<file path="src/rtl/bk_pipelined_subtractor.sv">
// Three-stage pipelined subtractor: A - B = A + ~B + 1 with carries resolved by a Brent-Kung tree.
// Up-sweep and down-sweep live in separate stages; one global enable freezes the pipe on stall.
module bk_pipelined_subtractor #(
    parameter int unsigned WIDTH = 16
) (
    input  logic             clk,
    input  logic             rst,
    input  logic [WIDTH-1:0] A,
    input  logic [WIDTH-1:0] B,
    input  logic             in_valid,
    output logic             in_ready,
    output logic [WIDTH-1:0] DIFF,
    output logic             BORROW,
    output logic             OVF,
    output logic             out_valid,
    input  logic             out_ready
);

    localparam int unsigned LEVELS = $clog2(WIDTH);

    if ((WIDTH < 4) || (WIDTH > 64) || ((WIDTH & (WIDTH - 1)) != 0)) begin : g_width_check
        $error("bk_pipelined_subtractor: WIDTH must be a power of 2 in 4..64");
    end

    // Stage registers
    logic             r_s1_valid;
    logic [WIDTH-1:0] r_s1_g;
    logic [WIDTH-1:0] r_s1_p;
    logic             r_s2_valid;
    logic [WIDTH-1:0] r_s2_g;
    logic [WIDTH-1:0] r_s2_p;
    logic [WIDTH-1:0] r_s2_sum_p;
    logic             r_s3_valid;
    logic [WIDTH-1:0] r_diff;
    logic             r_borrow;
    logic             r_ovf;

    // Combinational nets
    logic             w_stall;
    logic             w_adv;
    logic [WIDTH-1:0] w_g;
    logic [WIDTH-1:0] w_p;
    logic [WIDTH-1:0] w_s1_g;
    logic [WIDTH-1:0] w_up_g;
    logic [WIDTH-1:0] w_up_p;
    logic [WIDTH:0]   w_c;
    logic [WIDTH-1:0] w_diff;
    logic             w_borrow;
    logic             w_ovf;

    assign w_stall  = r_s3_valid & ~out_ready;
    assign w_adv    = ~w_stall;
    assign in_ready = w_adv;

    assign w_g = A & ~B;
    assign w_p = A ^ ~B;
    // Fold the constant carry-in into bit 0 so every prefix G is directly a carry.
    assign w_s1_g = {w_g[WIDTH-1:1], w_g[0] | w_p[0]};

    always_ff @(posedge clk or posedge rst) begin
        if (rst) begin
            r_s1_valid <= 1'b0;
            r_s1_g     <= '0;
            r_s1_p     <= '0;
        end else if (w_adv) begin
            r_s1_valid <= in_valid;
            r_s1_g     <= w_s1_g;
            r_s1_p     <= w_p;
        end
    end

    // Up-sweep: node i combines with i-2^l whenever i+1 is a multiple of 2^(l+1).
    always_comb begin
        logic [WIDTH-1:0] v_g;
        logic [WIDTH-1:0] v_p;
        v_g = r_s1_g;
        v_p = r_s1_p;
        for (int l = 0; l < int'(LEVELS); l++) begin
            for (int i = 0; i < int'(WIDTH); i++) begin
                if (((i + 1) % (2 ** (l + 1))) == 0) begin
                    v_g[i] = v_g[i] | (v_p[i] & v_g[i - (2 ** l)]);
                    v_p[i] = v_p[i] & v_p[i - (2 ** l)];
                end
            end
        end
        w_up_g = v_g;
        w_up_p = v_p;
    end

    always_ff @(posedge clk or posedge rst) begin
        if (rst) begin
            r_s2_valid <= 1'b0;
            r_s2_g     <= '0;
            r_s2_p     <= '0;
            r_s2_sum_p <= '0;
        end else if (w_adv) begin
            r_s2_valid <= r_s1_valid;
            r_s2_g     <= w_up_g;
            r_s2_p     <= w_up_p;
            r_s2_sum_p <= r_s1_p;
        end
    end

    // Down-sweep fills the remaining prefixes; afterwards node i holds G[i:0] = c[i+1].
    always_comb begin
        logic [WIDTH-1:0] v_g;
        logic [WIDTH-1:0] v_p;
        v_g = r_s2_g;
        v_p = r_s2_p;
        for (int l = int'(LEVELS) - 2; l >= 0; l--) begin
            for (int i = 0; i < int'(WIDTH); i++) begin
                if ((((i + 1) % (2 ** (l + 1))) == (2 ** l)) && (i >= (2 ** (l + 1)))) begin
                    v_g[i] = v_g[i] | (v_p[i] & v_g[i - (2 ** l)]);
                    v_p[i] = v_p[i] & v_p[i - (2 ** l)];
                end
            end
        end
        w_c = {v_g, 1'b1};
    end

    assign w_diff   = r_s2_sum_p ^ w_c[WIDTH-1:0];
    assign w_borrow = ~w_c[WIDTH];
    assign w_ovf    = w_c[WIDTH] ^ w_c[WIDTH-1];

    always_ff @(posedge clk or posedge rst) begin
        if (rst) begin
            r_s3_valid <= 1'b0;
            r_diff     <= '0;
            r_borrow   <= 1'b0;
            r_ovf      <= 1'b0;
        end else if (w_adv) begin
            r_s3_valid <= r_s2_valid;
            r_diff     <= w_diff;
            r_borrow   <= w_borrow;
            r_ovf      <= w_ovf;
        end
    end

    assign out_valid = r_s3_valid;
    assign DIFF      = r_diff;
    assign BORROW    = r_borrow;
    assign OVF       = r_ovf;

endmodule

</file>
<file path="config.mk">
export PLATFORM = ihp-sg13g2
export DESIGN_NAME = bk_pipelined_subtractor
export DESIGN_NICKNAME = d
export VERILOG_FILES = /design/src/rtl/bk_pipelined_subtractor.sv
export SDC_FILE = /design/constraint.sdc
export NUM_CORES = 1
export LEC_CHECK = 0
export BUFFER_PORTS_ARGS = -buffer_cell sg13g2_buf_4
export CORE_MARGIN = 35
export CORE_UTILIZATION = 35
export DETAILED_ROUTE_END_ITERATION = 8
export MAX_ROUTING_LAYER = Metal4
export PLACE_DENSITY = 0.59
export SETUP_SLACK_MARGIN = 0.02
export SLEW_MARGIN = 5
export SYNTH_ARGS = -nofsm -noshare
export SYNTH_HDL_FRONTEND = slang
export SYNTH_SLANG_ARGS = --single-unit
</file>
<file path="constraint.sdc">
create_clock -name clk -period 2.03 [get_ports clk]
set_input_delay 0.1015 -clock clk [delete_from_list [all_inputs] [get_ports clk]]
set_output_delay 0.1015 -clock clk [all_outputs]
set_load 0.01 [all_outputs]
</file>
==> Word-level counts from Yosys, hierarchy flattened <==
Index checks and enable logic that the tools add are counted.
{ "totals": {"input_bits": 36, "output_inout_bits": 20, "reg_bits": 100, "wordCells": 87} }
{ "classes": {"bitwise_logic": 76} }
{ "op_table": {"columns": ["operator", "n"], "rows": [
  ["1-bit bitwise AND", 41],
  ["16-bit bitwise XOR", 2],
  ["1-bit OR", 27],
  ["16-bit bitwise AND", 1],
  ["16-bit NOT", 1],
  ["1-bit NOT", 3],
  ["1-bit bitwise XOR", 1]
]} }

==> Longest topological paths before layout <==
Gate-level depths: netlist of run 1.
{ "logic_depth": {"ltp_word": 8, "mapped_depth": 7, "mapped_depth_nobuf": 6} }

==> Least setup slack after synthesis of run 1 <==
OpenSTA, ideal clock, no wires.
{ "synth_timing": {"path_type": "reg-to-reg", "start": "reg r_s2_g[7]", "end": "reg r_ovf, in the netlist OVF", "arrival_time_ps": 762, "n_path_buf": 0, "setup_ps": 127, "slack_ps": 1141, "required_time_ps": 1903, "path_stages_with_launch": 6, "period_less_slack_ps": 889, "cell_sequence": "dfrbpq_1 a21o_1 a21o_1 a21o_1 xnor2_1 o21ai_1"} }
{ "synth_between": {"elab_chain_len": 7} }
{ "synth_rtl": {"columns": ["element", "line", "source"], "rows": [
  ["from (decl)", "30", "logic [WIDTH-1:0] r_s2_g;"],
  ["from (signal assigned)", "98", "r_s2_g <= w_up_g;"],
  ["1-bit bitwise AND", "113", "v_g[i] = v_g[i] | (v_p[i] & v_g[i - (2 ** l)]);"],
  ["1-bit OR", "113", null],
  ["1-bit bitwise AND", "113", null],
  ["1-bit OR", "113", null],
  ["1-bit bitwise AND", "113", null],
  ["1-bit OR", "113", null],
  ["1-bit bitwise XOR", "123", "assign w_ovf = w_c[WIDTH] ^ w_c[WIDTH-1];"],
  ["to (signal assigned)", "135", "r_ovf <= w_ovf;"],
  ["to (decl)", "36", "logic r_ovf;"]
]} }
Every way passes these cells.
A chain may end at the register's enable or synchronous reset.

==> Worst setup path after layout of run 1 <==
{ "layout_timing": {"start": "reg r_s3_valid, in the netlist out_valid", "end": "out in_ready"} }
{ "layout_between": {"elab_chain_len": 2} }
{ "layout_rtl": {"columns": ["element", "line", "source"], "rows": [
  ["from (decl)", "33", "logic r_s3_valid;"],
  ["from (signal assigned)", "132", "r_s3_valid <= r_s2_valid;"],
  ["1-bit bitwise AND", "51", "assign w_stall = r_s3_valid & ~out_ready;"],
  ["1-bit NOT", "52", "assign w_adv = ~w_stall;"],
  ["to (decl)", "11", "output logic in_ready,"]
]} }
Every way passes these cells.

==> metrics.yaml, run 1 <==
timing:
  hold_viol: 0
  fanout_violations: 1
  finalCritPeriodShare_pct: 77.0
  rsz0062_at_grt: "no"
  timing.slew.headroom_pct: 86.5
  fin_crit_ps: 1560
  finClkSkew_ps: 5.54
  max_clock_freq_mhz: 640
  setup_viol_count_final: 0
  finalSetupTns_ps: 0
  worst_pin_slew_ps: 337
  slew_violations: 0
cells_and_area:
  diodes: 0
  final_area_sq_mm: 0.00898
  nets: 493
  drive_above_1_share_pct: 16.0
  flow.area_growth_from_synthesis_pct: 27.7
min_path:
  min_from: "A[7]"
  hp-class: "primary input to register"
floorplanning:
  fp.dieH_um: 212
  core_sq_mm: 0.0193
  start_util_pct: 36.5
  fp.dieW_um: 212
  nWellTaps: 0
  die_area_sq_mm: 0.0448
  pin_count: 56
  rows: 36
synth:
  synth_area_sq_mm: 0.00703
  yosysTopAreaCell: "dfrbpq_1"
  synth_cell_type_count: 24
  ys_ff_latch: 89
  seq_area_frac_synth_pct: 62.0
  yosys_warnings: 1
  yosys_most_used_dff: "dfrbpq_1"
  yosys-top-cells-count: "89 x dfrbpq_1, 42 x a21oi_1, 34 x o21ai_1"
  synth_top_area_share_pct: 62.0
  synth_nets: 384
  synth.avg_cell_area_sq_um: 20.2
  syn-instance-count: 348
  ys_top_cells_by_area: "dfrbpq_1 62%, mux2_1 7.2%, a21oi_1 5.4%, xor2_1 5.0%, o21ai_1 4.4%"
  yosysMostFrequentCell: "dfrbpq_1"
placement:
  dpl-instance-area_sq_mm: 0.00796
  dp_hpwl_um: 9810
  place_congestion: 0.625
  port_buffers: 55
clock_network:
  cts_buffers: 17
  clk_pin_slew_ps: 30
  clockRootBuffer: "buf_8"
  clock_sinks: 89
  cts_resized: 0
  cts_tree: "done"
  htreeDepth: 4
  insertion_delay_ps: 290
  ctsLongestPathBuffers: 2
routing:
  drc: 0
  detail-route-antenna-nets: 0
  dr_total_vias: 2693
  vias_per_cell: 5.83
  wl_per_cell_um: 27.0
  first_pass_iters: 3
  drt-initial-drc-count: 82
  drt_wl_total_um: 12500
power:
  peakVddDrop_mv: 7.08
  power.density_mw_per_mm2: 686
  p_sw_w: 0.00126
  p_seq_share_pct: 54.5
  pwr-share-clk_pct: 28.0
  power_leakage_nw: 715
  p_sw_share_pct: 20.5
  p_int_w: 0.00490
  p_comb_share_pct: 17.5
  report.power.total_w: 0.00616
job:
  drv_cap: 0
outcome:
  failed_checks: "max-fanout violations"
  status: "finished with violations"
global_route:
  grt_pass1_wl_um: 19700
  grt_pass1_vias: 2992
  grtUsageTotal_pct: 5.33
  grt_max_degree: 17
  grt_antenna_before_repair: 0
  grt-ovfl-total: 0
setup_path:
  cp.arrival_ps: 1460
  rrSetupSlack_ps: 490
  ff2ff_path_depth: 7
  end_kind: "primary output"
  worst_ep_required_time_ps: 1930
  rr_endpoint: "DIFF[8]$_DFFE_PP0N_"
  timing.rr.start: "out_valid$_DFFE_PP0N_"
  critPathMaxFanout: 8
  critPathLaunchType: "register"
  critPathCapture: "in_ready"
  startpoint: "out_valid$_DFFE_PP0N_"
  crit_type: "register to primary output"
## registers in the layout (all words and copies together), names as in the netlist, 9 cells and up
register	flops
r_s2_g	16
r_s2_sum_p	9
DIFF	16
r_s2_p	11
r_s1_g	16
r_s1_p	16
## kinds of logic (layout without fill, tap and decap cells)
logic type / count (synthesis) / after routing / share of synthesized area, %
muxes: 28 / 28 / 7.23
AOI/OAI and AO/OA: 80 / 80 / 10.5
xor gates and xnor gates: 32 / 32 / 6.61
buffers and inverters: 21 / 135 / 2.40
and+or+nand+nor: 98 / 98 / 11.2
DFF: 89 / 89 / 62.0
## final cells by class
cell class                      instances  area [sq um]
Sequential cell                        89          4360
Timing Repair Buffer                  106          1300
Inverter                                5          32.7
Clock inverter                          7          38.1
Fill cell                            1089         10300
Multi-Input combinational cell        238          2500
Clock buffer                           17           749
## worst min-delay path by stage
| stage | to | depth (start not counted) |
|---|---|---|
| after floorplan | r_s1_g[10]$_DFFE_PP0N_ | 2 |
| after global placement | DIFF[0]$_DFFE_PP0N_ | 1 |
| after detailed placement | DIFF[0]$_DFFE_PP0N_ | 1 |
| after CTS | r_s1_g[0]$_DFFE_PP0N_ | 3 |
| after global routing | r_s1_g[11]$_DFFE_PP0N_ | 3 |
| final | r_s1_g[7]$_DFFE_PP0N_ | 3 |
## what timing repair did
item | 4_1_cts | 5_1_grt
hold endpoints to repair | 14 | 0
setup buffers | 0 | 0
hold buffers | 14 | 0
setup endpoints to repair | 0 | 0
## metal layers
layer	GRT usage, %	routed length [um]	vias to the layer above
Metal5	-	0	-
Metal4	0	33	0
Metal3	6.12	5480	7
Metal2	9.68	6970	1212
Metal1	-	-	1474
## cells in the final DEF (no fill, tap or decap)
cell           synthesis  layout
dfrbpq_1              89      89
buf_4                  1      55
a21oi_1               42      42
buf_1                  8      37
o21ai_1               34      34
nor2_1                32      32
nand2_1               30      30
mux2_1                28      28
xor2_1                24      24
nand2b_1              16      16
buf_16                 0      16
dlygate4sd3_1          0      14
inv_1                  4      11
xnor2_1                8       8
nor2b_1                7       7
nand3_1                4       4
a21o_1                 4       4
nand4_1                2       2
nor3_1                 2       2
inv_4                  1       1
and2_1                 1       1
nor2_2                 1       1
or2_1                  1       1
nor4_1                 1       1
or3_1                  1       1
buf_8                  0       1
## power by group through the flow
| stage | combinational (W) | clock (W) | sequential [W] |
|---|---|---|---|
| floorplan | 0.000626 | 0 | 0.00334 |
| global placement | 0.00107 | 0 | 0.00338 |
| detailed placement | 0.00109 | 0 | 0.00338 |
| CTS | 0.00111 | 0.00175 | 0.00337 |
| global route | 0.00121 | 0.00181 | 0.00341 |
| finish | 0.00108 | 0.00173 | 0.00335 |
## per-stage QoR
| step | worst slack, ps | instances | utilization, % | hold WS (ps) |
|---|---|---|---|---|
| global placement | 619 | 424 | 41.3 | 263 |
| CTS | 425 | 462 | 46.6 | 6.34 |
| floorplan | 183 | 348 | - | 210 |
| global route | 317 | 462 | 46.6 | 11.2 |
| finish | 466 | 462 | 46.6 | 10.4 |
| detailed placement | 493 | 424 | 41.3 | 270 |
## critical path: stages, from the launching register on
cell and delay, ps:
dfrbpq_1 180, nor2b_1 310, inv_4 110, buf_1 150
buf_1 140, buf_1 160, buf_4 120
Note: power is estimated with default switching activity, not from simulation.
==> inputs of run 2 (changes only) <==
Settings changed: ABC_AREA set to 1, PLACE_DENSITY 0.59 to 0.61.
Clock period 2.03 ns to 1.3 ns, I/O delays scaled along.
==> run 2 against run 1 <==
Compared with the run above: the flow still finishes with violations (max-fanout violations); via count is 6.6% higher; sequential cell count stayed put; clock skew is 5.0 ps higher; largest cell class unchanged; clock power is 55% higher; cell count is 14% higher; worst setup slack worse by 240 ps; core utilization is 0.63 points higher; global-route usage hardly changed; non-clock buffer count is 12 higher.
==> metrics.yaml, run 2 <==
cells_and_area:
  multi_input_area_sq_mm: 0.00219  # -12%
  mostFrequentLayoutCells: "89 x dfrbpq_1, 71 x o21ai_1, 58 x inv_1, 56 x buf_4, 52 x a21oi_1"
  final_common_cell: "dfrbpq_1"
  nets: 558  # +13%
  drive_above_1_share_pct: 19.5  # +3.5 points
  diodes: 0  # unchanged
  ff_latch_area_sq_mm: 0.00436  # unchanged
  flow.area_growth_from_synthesis_pct: 28.5
  fillers: 1141  # +4.8%
synth:
  yosysMostFrequentCell: "dfrbpq_1"
  synth_nets: 438  # +14%
  yosysTopAreaCell: "dfrbpq_1"
  yosys-top-cells-count: "89 x dfrbpq_1, 71 x o21ai_1, 52 x a21oi_1, 52 x inv_1, 47 x nand2_1"
  yosys_most_used_dff: "dfrbpq_1"
  seq_area_frac_synth_pct: 61.4  # -0.67 points
  synth_cell_type_count: 25  # +4.2%
  synth.avg_cell_area_sq_um: 17.7  # -12%
  ys_top_cells_by_area: "dfrbpq_1 61%, o21ai_1 9.1%, a21oi_1 6.6%, nand2_1 4.8%, inv_1 4.0%"
  synth_top_area_share_pct: 61.4  # -0.67 points
  yosys_warnings: 1  # unchanged
  ys_ff_latch: 89  # unchanged
  synth_area_sq_mm: 0.00711  # +1.1%
  syn-instance-count: 402  # +16%
clock_network:
  htreeDepth: 4  # unchanged
  insertion_delay_ps: 300  # about the same
  clockRootBuffer: "buf_8"
  cts_tree: "done"
  ctsLongestPathBuffers: 2  # unchanged
  cts_buffers: 17  # unchanged
  cts_resized: 0  # unchanged
  clk_pin_slew_ps: 30  # about the same
  cts_setup_buffers: 0  # unchanged
  clock_sinks: 89  # unchanged
timing:
  fin_crit_ps: 1080
  worst_pin_slew_ps: 229  # -108 ps
  hold_viol: 0  # unchanged
  max_clock_freq_mhz: 928
  slew_violations: 0  # unchanged
  timing.slew.headroom_pct: 90.9  # +4.3 points
  finClkSkew_ps: 10.5  # +4.96 ps
  fanout_violations: 1  # unchanged
  finalSetupTns_ps: 0  # unchanged
  setup_viol_count_final: 0  # unchanged
  rsz0062_at_grt: "no"
  finalCritPeriodShare_pct: 82.9
outcome:
  status: "finished with violations"
  failed_checks: "max-fanout violations"
routing:
  detail-route-antenna-nets: 0  # unchanged
  dr_total_vias: 2872  # +6.6%
  vias_per_cell: 5.45  # -6.5%
  drc: 0  # unchanged
  drt_wl_total_um: 12500  # about the same
  wl_per_cell_um: 23.7  # -12%
  drt-initial-drc-count: 107  # +30%
  first_pass_iters: 4  # +1
placement:
  port_buffers: 55  # unchanged
  dp_hpwl_um: 9770  # -0.40%
  place_congestion: 0.609  # -2.7%
global_route:
  grt_max_degree: 17  # unchanged
  grt_pass1_wl_um: 19900  # +0.91%
  grt-ovfl-total: 0  # unchanged
  grt_antenna_before_repair: 0  # unchanged
  grt_pass1_vias: 3200  # +7.0%
  grt_util_metal2_pct: 9.53  # -0.15 points
  metal4_usage_pct: 0  # unchanged
  grt_use_metal3_pct: 6.33  # +0.21 points
  busiest_layer: "Metal2"
  grtUsageTotal_pct: 5.37  # +0.035 points
setup_path:
  ff2ff_path_depth: 6  # -1
  end_kind: "primary output"
  cp.arrival_ps: 1010  # -450 ps
  critPathMaxFanout: 8  # unchanged
  rrSetupSlack_ps: 230  # -260 ps
  timing.rr.start: "out_valid$_DFFE_PP0N_"
  rr_endpoint: "r_s2_g[4]$_DFFE_PP0N_"
  critPathCapture: "in_ready"
  startpoint: "out_valid$_DFFE_PP0N_"
  worst_ep_required_time_ps: 1240  # -690 ps
  critPathLaunchType: "register"
  crit_type: "register to primary output"
floorplanning:
  fp.dieH_um: 212  # +0.36%
  start_util_pct: 36.7  # +0.27 points
  core_sq_mm: 0.0193  # +0.34%
  fp.dieW_um: 212  # +0.36%
  pin_count: 56  # unchanged
  die_area_sq_mm: 0.0451  # +0.72%
  nWellTaps: 0  # unchanged
  rows: 36  # unchanged
power:
  power_leakage_nw: 703  # -1.7%
  power.density_mw_per_mm2: 1070  # +56%
  report.power.total_w: 0.00977  # +59%
  peakVddDrop_mv: 16.6  # +130%
min_path:
  hp-class: "primary input to register"
job:
  drv_cap: 0  # unchanged
-- run 2: changes by cell type after synthesis, moves of 8 or more --
cell,previous run,this run
nand2_2,0,13
xor2_1,24,7
nand2_1,30,47
o21ai_1,34,71
mux2_1,28,3
nor2_1,32,18
nand2b_1,16,8
a21oi_1,42,52
inv_1,4,52
-- run 2: report_power, final --
part	switching [W]	internal (W)
Sequential	0.000349	0.00493
Combinational	0.000920	0.000890
Clock	0.000823	0.00186
-- run 2: area by class of cell --
cell class | instances | share of cell area (%)
sequential | 89 | 47.8
multi-input combinational | 237 | 24.0
timing repair buffer | 118 | 15.7
clock buffer | 17 | 8.21
inverter | 59 | 3.92
clock inverter | 7 | 0.417
-- run 2: routing by layer --
metal | wire length, um | part of all wire [%] | vias up
Metal5 | 0 | 0 | -
Metal4 | 40 | 0.32 | 0
Metal3 | 5600 | 45 | 12
Metal2 | 6850 | 55 | 1232
Metal1 | - | - | 1628
-- run 2: metrics by stage --
stage	setup WS, ps	util (%)	hold slack [ps]	cells	instance area (sq um)
after detailed placement	219	41.6	254	485	8050
final	223	47.2	21.4	527	9130
after floorplan	251	-	179	402	7110
after global routing	111	47.2	0.326	527	9130
after CTS	197	47.1	0.251	526	9110
after global placement	264	41.6	251	485	8050
-- run 2: worst min path at each step --
stage / start / endpoint / cells after the start
detailed placement: in_valid / r_s1_valid$_DFFE_PP0N_ / 3
finish: B[13] / r_s1_p[13]$_DFFE_PP0N_ / 4
global placement: in_valid / r_s1_valid$_DFFE_PP0N_ / 3
CTS: B[13] / r_s1_p[13]$_DFFE_PP0N_ / 4
global route: B[6] / r_s1_p[6]$_DFFE_PP0N_ / 4
floorplan: in_valid / r_s1_valid$_DFFE_PP0N_ / 2
-- run 2: cells by family (layout without fill, tap and decap cells) --
| group | Yosys count | count (layout) | share of synthesized area, % |
|---|---|---|---|
| flops | 89 | 89 | 61.4 |
| compound gates | 129 | 129 | 16.9 |
| simple gates | 92 | 92 | 10.5 |
| mux | 3 | 3 | 0.766 |
| xor+xnor | 13 | 13 | 2.66 |
| buf+inv | 76 | 201 | 7.84 |
-- run 2: what timing repair did --
item	in CTS	in global routing
hold buffers	17	1
endpoints found under the hold margin	32	1
endpoints found under the setup margin	0	0
-- run 2: critical path, stage by stage (launching register included) --
cell	delay, ps
dfrbpq_1	190
nor2b_1	150
inv_2	110
buf_1	160
buf_4	110
==> inputs of run 3 (changes only) <==
Settings changed: PLACE_DENSITY 0.61 to 0.59.
Clock period 1.3 ns to 1.05 ns, I/O delays scaled along.
==> run 3 against run 2 <==
Compared with the run above: the flow still finishes with violations (max-fanout violations); via count up 1.7%; non-clock buffer count up 15; total power up 25%; clock power up 24%; first-iteration DRC count down 28%; die area unchanged; register-to-register slack worse by 160 ps; combinational power up 33%; wire length up 2.2%; largest power group unchanged.
==> metrics.yaml, run 3 (same netlist as run 2, synthesis figures left out) <==
routing:
  drt_wl_total_um: 12800  # +2.2%
  drc: 0  # unchanged
  dr_total_vias: 2920  # +1.7%
  wl_metal3_um: 5560  # -0.66%
  dr_wl_metal4_um: 4  # -90%
  drt-initial-drc-count: 77  # -28%
  first_pass_iters: 4  # unchanged
  vias_per_cell: 5.39  # -1.1%
  wl_metal2_um: 7210  # +5.2%
  wl_per_cell_um: 23.6  # -0.58%
  detail-route-antenna-nets: 0  # unchanged
timing:
  timing.slew.headroom_pct: 90.7  # -0.17 points
  fanout_violations: 1  # unchanged
  max_clock_freq_mhz: 1020
  rsz0062_at_grt: "yes"
  setup_viol_count_final: 0  # unchanged
  slew_violations: 0  # unchanged
  hold_viol: 0  # unchanged
  fin_crit_ps: 976
  worst_pin_slew_ps: 233  # +4.22 ps
  finalCritPeriodShare_pct: 92.9
  finClkSkew_ps: 13.8  # +3.31 ps
  finalSetupTns_ps: 0  # unchanged
global_route:
  grt_pass1_vias: 3196  # -0.13%
  grt_antenna_before_repair: 0  # unchanged
  grt_max_degree: 17  # unchanged
  grt-ovfl-total: 0  # unchanged
  grt_pass1_wl_um: 20400  # +2.5%
  grtUsageTotal_pct: 5.40  # +0.035 points
power:
  pwr-share-clk_pct: 27.1  # -0.3 points
  report.power.total_w: 0.0123  # +25%
  p_int_w: 0.00963  # +25%
  peakVddDrop_mv: 13.6  # -18%
  p_sw_w: 0.00263  # +26%
  power.density_mw_per_mm2: 1290  # +21%
  p_sw_share_pct: 21.5  # +0.052 points
  power_leakage_nw: 687  # -2.3%
  p_seq_share_pct: 53.4  # -0.7 points
  p_comb_share_pct: 19.5  # +1.0 points
floorplanning:
  fp.dieW_um: 212  # unchanged
  rows: 36  # unchanged
  nWellTaps: 0  # unchanged
  pin_count: 56  # unchanged
  core_sq_mm: 0.0193  # unchanged
  start_util_pct: 36.7  # unchanged
  fp.dieH_um: 212  # unchanged
  die_area_sq_mm: 0.0451  # unchanged
clock_network:
  clockRootBuffer: "buf_8"
  cts_buffers: 17  # unchanged
  ctsLongestPathBuffers: 2  # unchanged
  insertion_delay_ps: 300  # about the same
  clk_pin_slew_ps: 30  # about the same
  htreeDepth: 4  # unchanged
  clock_sinks: 89  # unchanged
  cts_tree: "done"
job:
  drv_cap: 0  # unchanged
setup_path:
  critical-path-slowest-cell: "dfrbpq_1"
  path_cells: "nor2b_2, buf_8, buf_4, buf_2, buf_4, nand2_1, o21ai_1"
  cpMostUsedCell: "buf_4"
  cp_top_family: "buffers and inverters"
  worst_ep_required_time_ps: 1220  # -20 ps
  cp.arrival_ps: 1150  # +140 ps
  critPathMaxFanout: 8  # unchanged
  cp_num_buf_inv: 4  # +1
  critPathLaunchType: "register"
  end_kind: "register"
  slowest_delay_ps: 190  # about the same
  crit_type: "register to register"
outcome:
  status: "finished with violations"
  failed_checks: "max-fanout violations"
cells_and_area:
  flow.area_growth_from_synthesis_pct: 33.2
  mostFrequentLayoutCells: "88 x dfrbpq_1, 71 x o21ai_1, 60 x buf_4, 58 x inv_1, 51 x a21oi_1"
  multi_input_area_sq_mm: 0.00223  # +1.7%
  drive_above_1_share_pct: 22.7  # +3.1 points
  final_common_cell: "dfrbpq_1"
  fillers: 1121  # -1.8%
  nets: 573  # +2.7%
  ff_latch_area_sq_mm: 0.00436  # about the same
  final_core_util_pct: 49.0  # +1.8 points
  diodes: 0  # unchanged
min_path:
  hp-class: "primary input to register"
placement:
  place_congestion: 0.607  # -0.18%
  port_buffers: 55  # unchanged
  dp_hpwl_um: 9970  # +2.1%
## run 3: cell count changes in the layout (fill, tap and decap cells not counted), sizes merged
cell / before / now
buf: 117 / 125
dlygate4sd3: 18 / 25
## run 3: power by group through the flow
stage                     Sequential, W  Clock (W)  Combinational [W]
after detailed placement        0.00660          0            0.00234
final                           0.00654    0.00332            0.00240
after global routing            0.00664    0.00351            0.00273
after CTS                       0.00657    0.00338            0.00242
after floorplan                 0.00655          0            0.00133
after global placement          0.00658          0            0.00231
## run 3: per-stage QoR
stage	instance area [sq um]	hold slack, ps	worst slack [ps]	cells
after floorplan	7110	167	204	402
after global placement	8180	237	107	490
after detailed placement	8190	236	-20.2	491
after CTS	9340	1.32	43.4	537
after global routing	9470	11.3	12.1	542
final	9470	13.4	74.0	542
## run 3: metal layers
metal | global-route usage [%] | vias up | share of wire [%]
Metal5 | - | - | 0
Metal2 | 9.70 | 1267 | 56
Metal4 | 0 | 0 | 0.031
Metal1 | - | 1651 | -
Metal3 | 6.28 | 2 | 44
## run 3: final timing paths
path	start	end	slack, ps	cells after the start
max	out_valid$_DFFE_PP0N_	r_s2_sum_p[14]$_DFFE_PP0N_	70	7
min	B[1]	r_s1_p[1]$_DFFE_PP0N_	10	4
max reg2reg	out_valid$_DFFE_PP0N_	r_s2_sum_p[14]$_DFFE_PP0N_	70	7
min reg2reg	r_s2_g[2]$_DFFE_PP0N_	r_s2_g[2]$_DFFE_PP0N_	280	2
max in group asynchronous	rst	r_s1_g[7]$_DFFE_PP0N_	270	5
min in group asynchronous	rst	r_s1_g[2]$_DFFE_PP0N_	380	3
## run 3: worst reg2reg max path: stages, from the launching register on
cell	delay (ps)
dfrbpq_1	190
nor2b_2	120
buf_8	100
buf_4	110
buf_2	100
buf_4	110
nand2_1	70
o21ai_1	40
## run 3: layout make-up
class,instances,area share (%)
clock buffers,17,7.91
clock inverters,7,0.402
inverters,59,3.85
multi-input cells,237,23.5
flip-flops and latches,89,46.1
repair buffers,133,18.2
## run 3: repair_timing
item / 4_1_cts / 5_1_grt
resized for setup: 2 / 12
hold endpoints to repair: 33 / 5
pin swaps: 0 / 5
endpoints found under the setup margin: 5 / 19
setup buffers: 0 / 2
hold buffers: 22 / 3
